<file path="config.mk">
export PLATFORM = ihp-sg13g2
export DESIGN_NAME = fp_addsub_cmp
export DESIGN_NICKNAME = d
export VERILOG_FILES = /design/src/rtl/fp_pkg.sv /design/src/rtl/single_port_mem.sv /design/src/rtl/fp_addsub_cmp.sv
export SDC_FILE = /design/constraint.sdc
export NUM_CORES = 1
export LEC_CHECK = 0
export ABC_CLOCK_PERIOD_IN_PS = 5300
export BUFFER_PORTS_ARGS = -buffer_cell sg13g2_buf_2
export CAP_MARGIN = 20
export CORE_ASPECT_RATIO = 1.5
export CORE_MARGIN = 20
export CORE_UTILIZATION = 60
export DETAILED_ROUTE_END_ITERATION = 10
export PLACE_DENSITY = 0.87
export SLEW_MARGIN = 30
export SYNTH_ARGS = -nofsm -noshare
export SYNTH_HDL_FRONTEND = slang
export SYNTH_SLANG_ARGS = --single-unit
</file>
<file path="constraint.sdc">
create_clock -name clk -period 5.3 [get_ports clk]
set_clock_uncertainty 0.2 [all_clocks]
set_input_delay 0 -clock clk [delete_from_list [all_inputs] [get_ports clk]]
set_output_delay 0 -clock clk [all_outputs]
set_load 0.05 [all_outputs]
</file>
<file path="src/rtl/fp_pkg.sv">
// Shared definitions for the digit-serial add/sub/compare block: FSM state
// encoding and the width helper used for address and counter sizing.
package fp_pkg;

  typedef enum logic [1:0] {
    IDLE  = 2'd0,
    RUN   = 2'd1,
    FLUSH = 2'd2
  } state_t;

  function automatic int unsigned CLOG2(input int unsigned value);
    int unsigned width;
    width = 0;
    while ((64'd1 << width) < 64'(value)) width++;
    return width;
  endfunction

endpackage

</file>
<file path="src/rtl/single_port_mem.sv">
// Single-port synchronous RAM with registered read data.
module single_port_mem #(
  parameter int unsigned WIDTH     = 8,
  parameter int unsigned DEPTH     = 16,
  parameter int unsigned ADDR_W    = 4,
  parameter string       INIT_FILE = ""
) (
  input  logic              clk,
  input  logic              we,
  input  logic [ADDR_W-1:0] addr,
  input  logic [WIDTH-1:0]  wdata,
  output logic [WIDTH-1:0]  rdata
);

  logic [WIDTH-1:0] mem [DEPTH];

  always_ff @(posedge clk) begin
    if (we) mem[addr] <= wdata;
    rdata <= mem[addr];
  end

endmodule

</file>
<file path="src/rtl/fp_addsub_cmp.sv">
// Digit-serial multi-word add/subtract with carry chain and an optional
// unsigned compare against a ROM constant (built when FP_ADDSUB_CONST_CMP_EN is defined).
module fp_addsub_cmp
  import fp_pkg::*;
#(
  parameter int unsigned RADIX      = 32,
  parameter int unsigned DIGITS     = 14,
  parameter string       FILE_CONST = "zero.mem"
) (
  input  logic             clk,
  input  logic             rst,
  input  logic             start,
  input  logic             op_sub,
  input  logic             carry_in,
  input  logic             digit_in_valid,
  input  logic [RADIX-1:0] digit_a,
  input  logic [RADIX-1:0] digit_b,
  output logic             digit_out_valid,
  output logic [RADIX-1:0] digit_res,
  output logic             carry_out,
  output logic             res_neg,
  output logic             res_ge_const,
  output logic             busy,
  output logic             done
);

  localparam int unsigned CNT_W  = CLOG2(DIGITS + 1);
  localparam int unsigned ADDR_W = (DIGITS > 1) ? CLOG2(DIGITS) : 1;

  state_t           state;
  state_t           state_nxt;
  logic [CNT_W-1:0] cnt;
  logic             sub_q;
  logic             carry_q;
  logic             accept;
  logic             last_acc;
  logic             done_nxt;
  logic [RADIX-1:0] b_eff;
  logic [RADIX:0]   sum;

  // start wins over a coincident digit, so the digit is never accepted
  assign accept   = (state == RUN) && digit_in_valid && !start && (cnt < CNT_W'(DIGITS));
  assign last_acc = accept && (cnt == CNT_W'(DIGITS - 1));
  assign busy      = (state != IDLE);
  assign carry_out = carry_q;

  always_comb begin
    b_eff = sub_q ? ~digit_b : digit_b;
    sum   = {1'b0, digit_a} + {1'b0, b_eff} + {{RADIX{1'b0}}, carry_q};
  end

  always_comb begin
    state_nxt = state;
    done_nxt  = 1'b0;
    if (start) begin
      state_nxt = RUN;
    end else begin
      case (state)
        IDLE:  state_nxt = IDLE;
        RUN:   if (last_acc) state_nxt = FLUSH;
        FLUSH: begin
          state_nxt = IDLE;
          done_nxt  = 1'b1;
        end
        default: state_nxt = IDLE;
      endcase
    end
  end

  always_ff @(posedge clk) begin
    if (rst) begin
      state           <= IDLE;
      cnt             <= '0;
      sub_q           <= 1'b0;
      carry_q         <= 1'b0;
      digit_res       <= '0;
      digit_out_valid <= 1'b0;
      done            <= 1'b0;
      res_neg         <= 1'b0;
    end else begin
      state           <= state_nxt;
      done            <= done_nxt;
      digit_out_valid <= accept;
      if (start) begin
        cnt     <= '0;
        sub_q   <= op_sub;
        carry_q <= carry_in;
        res_neg <= 1'b0;
      end else if (accept) begin
        cnt       <= cnt + CNT_W'(1);
        carry_q   <= sum[RADIX];
        digit_res <= sum[RADIX-1:0];
      end
      if (done_nxt) res_neg <= digit_res[RADIX-1];
    end
  end

`ifdef FP_ADDSUB_CONST_CMP_EN
  logic [ADDR_W-1:0] addr;
  logic [RADIX-1:0]  const_digit;
  logic              borrow;
  logic              borrow_nxt;
  logic [RADIX:0]    sub_rhs;

  // Read address tracks the digit being accepted, so the registered read
  // data lines up with digit_res in the following cycle.
  single_port_mem #(
    .WIDTH     (RADIX),
    .DEPTH     (DIGITS),
    .ADDR_W    (ADDR_W),
    .INIT_FILE (FILE_CONST)
  ) u_const (
    .clk   (clk),
    .we    (1'b0),
    .addr  (addr),
    .wdata ('0),
    .rdata (const_digit)
  );

  always_comb begin
    sub_rhs    = {1'b0, const_digit} + {{RADIX{1'b0}}, borrow};
    borrow_nxt = digit_out_valid ? ({1'b0, digit_res} < sub_rhs) : borrow;
  end

  always_ff @(posedge clk) begin
    if (rst) begin
      addr         <= '0;
      borrow       <= 1'b0;
      res_ge_const <= 1'b0;
    end else if (start) begin
      addr         <= '0;
      borrow       <= 1'b0;
      res_ge_const <= 1'b0;
    end else begin
      borrow <= borrow_nxt;
      if (done_nxt) begin
        res_ge_const <= ~borrow_nxt;
        addr         <= '0;
      end else if (accept && (addr != ADDR_W'(DIGITS - 1))) begin
        addr <= addr + ADDR_W'(1);
      end
    end
  end
`else
  assign res_ge_const = 1'b0;
`endif

endmodule

</file>
# After elaboration in Yosys (flattened, before gate mapping)
# Cells that the tools add are included.
# totals
ff_bits,43
in_bits,70
out_inout_bits,38
elab_cells,41
# classes
add_sub_neg,3
magnitude_cmp,1
eq_ne,4
n_mux,10
bitwise,3
n_reduce_logical,11
# op_table
op,n
adder 32 x 32 -> 33 bit,1
adder 33 x 1 -> 33 bit,1
2-to-1 mux 32 bit,1
NOT 32 bit,1
2-to-1 mux 1 bit,9
nonzero test 2 bit,3
adder 4 x 1 -> 4 bit (second input constant),1
equality test 4 bit (second input constant),1
logical AND 1 bit,4
less-than comparator 4 bit (second input constant),1
!= test 3 bit (second input constant),1
OR reduction 3 bit,1
equality test 2 x 1 -> 1 bit (second input constant),1
equality test 2 bit (second input constant),1
NOT 1 bit,2
AND reduction 2 bit,1
OR reduction 2 bit,1
logical NOT 1 bit,1

# Logic depth before layout (Yosys ltp)
# Gate-level depths: netlist of run 1.
# logic_depth
word_depth,8
depth_mapped,15
mapped_depth_nobuf,11

# Worst setup path after synthesis of run 1
# Ideal clock, no wire load.
# synth_path
path_type,flip-flop to flip-flop
start,register sub_q
end,register digit_res[29]
setup_ns,0.121
arrival_ns,1.729
required_ns,4.979
setup_slack_ns,3.249
stages_incl_launch_ff,15
path_buffers,3
synth_period_minus_slack_ns,2.051
path_cell_list,dfrbpq_1 -> buf_16 -> xor2_1 -> a22oi_1 -> nor2b_1 -> or3_1 -> a21o_1 -> a221oi_1 -> buf_2 -> or3_2 -> a221oi_1 -> nand3b_1 -> buf_4 -> or4_1 -> nand3_1
# synth_via
elab_chain_cells,3
# synth_rtl
element,line,rtl
start: declaration,fp_addsub_cmp.sv:33,logic sub_q;
start signal: assignment,fp_addsub_cmp.sv:86,sub_q <= op_sub;
2-to-1 mux 32 bit,fp_addsub_cmp.sv:48,b_eff = sub_q ? ~digit_b : digit_b;
adder 32 x 32 -> 33 bit,fp_addsub_cmp.sv:49,"sum = {1'b0, digit_a} + {1'b0, b_eff} + {{RADIX{1'b0}}, carry_q};"
adder 33 x 1 -> 33 bit,fp_addsub_cmp.sv:49,
end signal: assignment,fp_addsub_cmp.sv:92,digit_res <= sum[RADIX-1:0];
end: declaration,fp_addsub_cmp.sv:19,"output logic [RADIX-1:0] digit_res,"
# No other way between the ends.
# A chain may end at the register's enable or synchronous reset.

# Final worst setup path of run 1
# layout_path
start,register sub_q
end,"register carry_q, in the netlist carry_out"
# layout_via
elab_chain_cells,5
# layout_rtl
element,line,rtl
2-to-1 mux 32 bit,fp_addsub_cmp.sv:48,
adder 32 x 32 -> 33 bit,fp_addsub_cmp.sv:49,
adder 33 x 1 -> 33 bit,fp_addsub_cmp.sv:49,
2-to-1 mux 1 bit,fp_addsub_cmp.sv:89,end else if (accept) begin
2-to-1 mux 1 bit,fp_addsub_cmp.sv:84,if (start) begin
end signal: assignment,fp_addsub_cmp.sv:87,carry_q <= carry_in;
end signal: assignment,fp_addsub_cmp.sv:91,carry_q <= sum[RADIX];
end: declaration,fp_addsub_cmp.sv:34,logic carry_q;
# No other way between the ends. The select of a mux whose other input is x is not followed.

==> results of run 1 <==
-- critical path, stage by stage (launching register included) --
cell and delay (ns):
dfrbpq_1 0.29, buf_1 0.22, buf_1 0.18, buf_1 0.16
buf_1 0.18, buf_1 0.19, buf_1 0.17, xor2_1 0.20
xor2_1 0.21, nand3_1 0.10, a22oi_1 0.25, and2_1 0.17
o21ai_1 0.08, a21oi_1 0.08, dlygate4sd3_1 0.37
-- layout make-up --
class	count	area (um^2)
multi-input combinational	650	6628
fill	936	5398
sequential	43	2107
timing repair buffer	154	1383
tie	44	319.3
inverter	38	217.7
clock buffer	9	212.3
clock inverter	5	27.22
-- per-stage QoR --
| stage | hold slack, ns | utilization, % | cell area [um^2] | std cells |
|---|---|---|---|---|
| floorplan | -0.09424 | - | 10280 | 856 |
| global placement | -0.02696 | 64.60 | 10520 | 921 |
| detailed placement | -0.02137 | 64.60 | 10520 | 921 |
| CTS | 0.002602 | 66.87 | 10890 | 943 |
| global route | 0.03549 | 66.87 | 10890 | 943 |
| finish | 0.01499 | 66.87 | 10890 | 943 |
-- cells by family after synthesis --
| family | share of synthesized area, % |
|---|---|
| AND/OR/NAND/NOR | 29.96 |
| AO/OA/AOI/OAI | 21.82 |
| buffers and inverters | 12.30 |
| XOR/XNOR | 13.39 |
| flip-flops | 21.12 |
| multiplexers | 1.273 |
| other | 0.1455 |
-- path summary, 6_finish.rpt --
| path | endpoint | slack (ns) | cells after the start |
|---|---|---|---|
| worst min-delay path | digit_res[19]$_SDFFE_PP0P_ | 0.01 | 5 |
| worst max-delay path | carry_out$_SDFFE_PP0P_ | 2.11 | 14 |
| worst min register to register | digit_res[22]$_SDFFE_PP0P_ | 0.08 | 2 |
| worst max register to register | carry_out$_SDFFE_PP0P_ | 2.11 | 14 |
-- power breakdown --
| part | switching [W] | internal, W |
|---|---|---|
| clock network | 0.0000919 | 0.000128 |
| logic | 0.000197 | 0.000131 |
| registers | 0.00000556 | 0.000456 |
-- registers in the layout, indices dropped and copies added (netlist names) --
register and cells:
digit_res 32, cnt 4, done 1, state 2
res_neg 1, sub_q 1, digit_out_valid 1, carry_out 1
-- cell usage in the layout (no fill, tap or decap), types with 7 or more instances in the layout --
cell,n
a21o_1,19
or2_1,18
nor3_1,30
nand2b_1,34
dlygate4sd3_1,8
nor2_1,59
nor4_1,7
buf_8,9
o21ai_1,75
dfrbpq_1,43
buf_1,40
nor2b_1,24
and2_1,25
tiehi,43
buf_2,106
xnor2_1,68
a21oi_1,74
inv_1,39
and3_1,8
xor2_1,24
nand2_1,65
nand3_1,39
a221oi_1,17
a22oi_1,27
mux2_1,7
nand3b_1,7
-- routing by layer --
metal | vias to the layer above | routed length, um | part of all wire (%) | track usage [%]
Metal2 | 2548 | 11470 | 55 | 27.57
Metal5 | - | 5 | 0.024 | 0
Metal4 | 2 | 1249 | 5.9 | 0
Metal1 | 2999 | - | - | -
Metal3 | 227 | 8299 | 39 | 13.58
==> results.json, run 1 <==
{
  "cp.arrival_ns": 3.04,
  "wl_per_cell_um": 22.29,
  "p_per_area_mw_per_mm2": 92.68,
  "htreeDepth": 3,
  "cts_hold_buf": 8,
  "setup_viol": 0,
  "rows": 41,
  "die_x_um": 145.3,
  "drv_slew": 0,
  "synth_top_area_share_pct": 21.12,
  "die-height_um": 197.9,
  "path_max_fanout": 8,
  "numCtsBuffers": 9,
  "drtAntennaViolNets": 0,
  "synth_area_leaders": "dfrbpq_1 (21%), xnor2_1 (9.9%), o21ai_1 (6.8%)",
  "synth_most_common_cell": "o21ai_1",
  "die_area_mm2": 0.02875,
  "grt_first_pass_wirelength_um": 33070,
  "worstPathRequired_ns": 5.15,
  "synth.cells.most_frequent": "o21ai_1 (75), a21oi_1 (74), xnor2_1 (68), nand2_1 (65), nor2_1 (59)",
  "p_total_w": 0.001010,
  "place_congestion": 0.5256,
  "synthCells": 814,
  "end_kind": "register",
  "cellLeakagePower_nw": 374.9,
  "clockBufferDepth": 2,
  "n_antenna_cell": 0,
  "critPathLaunch": "sub_q$_SDFFE_PP0P_",
  "area_growth_pct": 9.204,
  "drt_pass1_iterations": 4,
  "clock_sinks": 43,
  "achievable-frequency_ghz": 0.3139,
  "grt_max_degree": 9,
  "pin_count": 108,
  "insertion_delay_ns": 0.17,
  "antenna_found_initial": 0,
  "ys_ff_latch": 43,
  "netlist_area_mm2": 0.009976,
  "post-route-period-util_pct": 60.12,
  "hp-start": "digit_a[19]",
  "track_usage_pct": 9.825,
  "tap-cell-count": 0,
  "cts-root-buf": "buf_8",
  "clk_pin_slew_ns": 0.03,
  "vias_per_cell": 6.125,
  "postCtsResizedCells": 0,
  "vias": 5776,
  "status": "finished clean",
  "grt_overflow": 0,
  "synth_area_per_cell_um2": 12.26,
  "slew_headroom_pct": 83.47,
  "drc": 0,
  "hold_viol_final": 0,
  "place_ws_ns": 2.215,
  "yosysTopAreaCell": "dfrbpq_1",
  "drv_cap": 0,
  "initial_core_util_pct": 61.23,
  "final.min_clock_period_ns": 3.186,
  "synth_cell_type_count": 40,
  "r2r-start": "sub_q$_SDFFE_PP0P_",
  "cts_tree": "done",
  "core-area_mm2": 0.01629,
  "grt_setup_unrepaired": "false",
  "synth-seq-area-share_pct": 21.12,
  "yosysWarnings": 1,
  "first_iter_violations": 453,
  "drive_gt1_share_pct": 13.79,
  "worst_slack_ns": 2.114,
  "crit_type": "register to register",
  "wirelength_um": 21020,
  "tns_ns": 0,
  "postCtsSetupRepairBufs": 0,
  "min_path_type": "input pin to register",
  "drv_fanout": 0,
  "io_buffers": 106,
  "nNetsFinal": 1010,
  "grt_pass1_vias": 5383,
  "dp_hpwl_um": 17370,
  "synth_ff_type": "dfrbpq_1",
  "worst_slew_pin_slew_ns": 0.4144,
  "start_kind": "register",
  "ir_worst_vdd_mv": 1.591
}
Power figures use the tool's default switching activity.
==> run 2, diff against run 1 <==
--- a/config.mk
+++ b/config.mk
@@ -5,7 +5,7 @@
 export SDC_FILE = /design/constraint.sdc
 export NUM_CORES = 1
 export LEC_CHECK = 0
-export ABC_CLOCK_PERIOD_IN_PS = 5300
+export ABC_CLOCK_PERIOD_IN_PS = 3050
 export BUFFER_PORTS_ARGS = -buffer_cell sg13g2_buf_2
 export CAP_MARGIN = 20
 export CORE_ASPECT_RATIO = 1.5
==> constraint.sdc (replaced) <==
create_clock -name clk -period 3.05 [get_ports clk]
set_clock_uncertainty 0.2 [all_clocks]
set_input_delay 0 -clock clk [delete_from_list [all_inputs] [get_ports clk]]
set_output_delay 0 -clock clk [all_outputs]
set_load 0.05 [all_outputs]
==> run 2 against run 1 <==
  * Sequential power grew 74%
  * Global-route usage is essentially flat
  * Power grew 73%
  * Critical path type unchanged
  * Die area is the same
  * Fmax grew 13%
  * Non-clock buffer count grew 2
  * Flip-flop and latch count is the same
  * Cell count grew 0.21%
==> results.json, run 2 (synthesized netlist as in run 1, its figures left out) <==
{
  "status": "finished clean",
  "largest_register": "digit_res",
  "holdPathStages": 5,
  "htreeDepth": 3,
  "cts-root-buf": "buf_8",
  "die_area_mm2": 0.02875,
  "initial_core_util_pct": 61.23,
  "p_per_area_mw_per_mm2": 160.8,
  "crit_type": "register to register",
  "cts_tree": "done",
  "numCtsBuffers": 9,
  "top_regs": "digit_res (32), cnt (4), state (2)",
  "timing.rr.end": "digit_res[29]$_SDFFE_PP0P_",
  "n_antenna_cell": 0,
  "largest_reg_flops": 32,
  "clockBufferDepth": 2,
  "setup_viol": 0,
  "grt_setup_unrepaired": "false",
  "numPlacedInstances": 926,
  "postCtsSetupRepairBufs": 0,
  "cts_hold_buf": 5,
  "post-route-period-util_pct": 92.68,
  "final_cell_mix": "buf_2 (106), o21ai_1 (75), a21oi_1 (74)",
  "hold_viol_final": 0,
  "die_x_um": 145.3,
  "r2r_cells": 12,
  "rows": 41,
  "nNetsFinal": 1012,
  "vias": 5772,
  "drc": 0,
  "grt_first_pass_wirelength_um": 33290,
  "r2r-start": "sub_q$_SDFFE_PP0P_",
  "nFillCells": 902,
  "drive_gt1_share_pct": 13.76,
  "grt_overflow": 0,
  "drt_pass1_iterations": 5,
  "rrSetupSlack_ns": 0.22,
  "drv_slew": 0,
  "final.min_clock_period_ns": 2.827,
  "worstPathRequired_ns": 2.90,
  "area_growth_pct": 9.076,
  "cellLeakagePower_nw": 385.7,
  "tap-cell-count": 0,
  "io_buffers": 106,
  "drv_cap": 0,
  "place_congestion": 0.5260,
  "track_usage_pct": 9.780,
  "path_max_fanout": 8,
  "wl_per_cell_um": 22.35,
  "multiInputGateArea_mm2": 0.006628,
  "hp-start": "digit_b[1]",
  "antenna_found_initial": 0,
  "clock_sinks": 43,
  "die-height_um": 197.9,
  "achievable-frequency_ghz": 0.3537,
  "p_total_w": 0.001749,
  "postLayoutCoreUtil_pct": 66.79,
  "ir_worst_vdd_mv": 1.941,
  "drtAntennaViolNets": 0,
  "seq_area_mm2": 0.002107,
  "end_kind": "register",
  "final_cells": 945,
  "tns_ns": 0,
  "worst_slew_pin_slew_ns": 0.4795,
  "hold_end": "digit_res[1]$_SDFFE_PP0P_",
  "pin_count": 108,
  "core-area_mm2": 0.01629,
  "clk_pin_slew_ns": 0.03,
  "dp_hpwl_um": 17590,
  "vias_per_cell": 6.108,
  "min_path_type": "input pin to register",
  "slew_headroom_pct": 80.88,
  "cp.arrival_ns": 2.68,
  "start_kind": "register",
  "grt_max_degree": 9,
  "final_common_cell": "buf_2",
  "drv_fanout": 0,
  "postCtsResizedCells": 0,
  "wirelength_um": 21120,
  "grt_pass1_vias": 5317,
  "first_iter_violations": 409,
  "insertion_delay_ns": 0.17
}
==> run 2: changes by cell type in the layout (fill, tap and decap cells not counted) <==
cell and delta:
dlygate4sd3_1 -3, buf_1 +5
==> run 2: report_power, final <==
group	internal, W	total, W	switching (W)
Clock	0.000222	0.000382	0.000160
Combinational	0.000225	0.000565	0.000340
Sequential	0.000792	0.000802	0.00000993
Total	0.00124	0.00175	0.000510
==> run 2: how the worst max path moves through the flow <==
stage                             startpoint                    endpoint  slack [ns]  depth (start not counted)
after floorplan           sub_q$_SDFFE_PP0P_  digit_res[29]$_SDFFE_PP0P_         1.0                         14
after global placement    sub_q$_SDFFE_PP0P_  digit_res[29]$_SDFFE_PP0P_        0.34                         12
after detailed placement  sub_q$_SDFFE_PP0P_  digit_res[29]$_SDFFE_PP0P_        0.27                         12
after CTS                 sub_q$_SDFFE_PP0P_      carry_out$_SDFFE_PP0P_        0.26                         14
after global routing      sub_q$_SDFFE_PP0P_  digit_res[29]$_SDFFE_PP0P_        0.07                         12
final                     sub_q$_SDFFE_PP0P_  digit_res[29]$_SDFFE_PP0P_        0.22                         12
==> run 2: area by class of cell <==
cell class / count / share of cell area [%]
clock inverters: 5 / 0.2501
tie cells: 44 / 2.935
clock buffers: 9 / 1.951
multi-input cells: 650 / 60.91
inverters: 38 / 2.001
flip-flops and latches: 43 / 19.36
repair buffers: 156 / 12.59
==> run 2: metrics by stage <==
stage	setup WS, ns	hold WS, ns	cell area (um^2)
floorplan	0.9994	-0.09424	10280
global placement	0.3427	-0.04281	10560
detailed placement	0.2750	-0.04108	10560
CTS	0.2609	0.0007263	10880
global route	0.06703	0.02371	10880
finish	0.2231	0.004868	10880
==> run 2: layer usage <==
| layer | vias to the layer above | GRT usage, % | routed length, um |
|---|---|---|---|
| Metal1 | 2999 | - | - |
| Metal2 | 2540 | 27.01 | 11290 |
| Metal3 | 233 | 13.68 | 8384 |
| Metal4 | 0 | 0.2097 | 1446 |
| Metal5 | - | 0 | 0 |
==> run 2: worst max-delay path, stage by stage, from the launching register on <==
cell	delay, ns
dfrbpq_1	0.27
buf_1	0.22
xor2_1	0.20
a22oi_1	0.11
nor2b_1	0.12
or3_1	0.17
a21o_1	0.13
a221oi_1	0.41
or3_2	0.23
a221oi_1	0.08
nand3b_1	0.27
or4_1	0.24
nand3_1	0.05
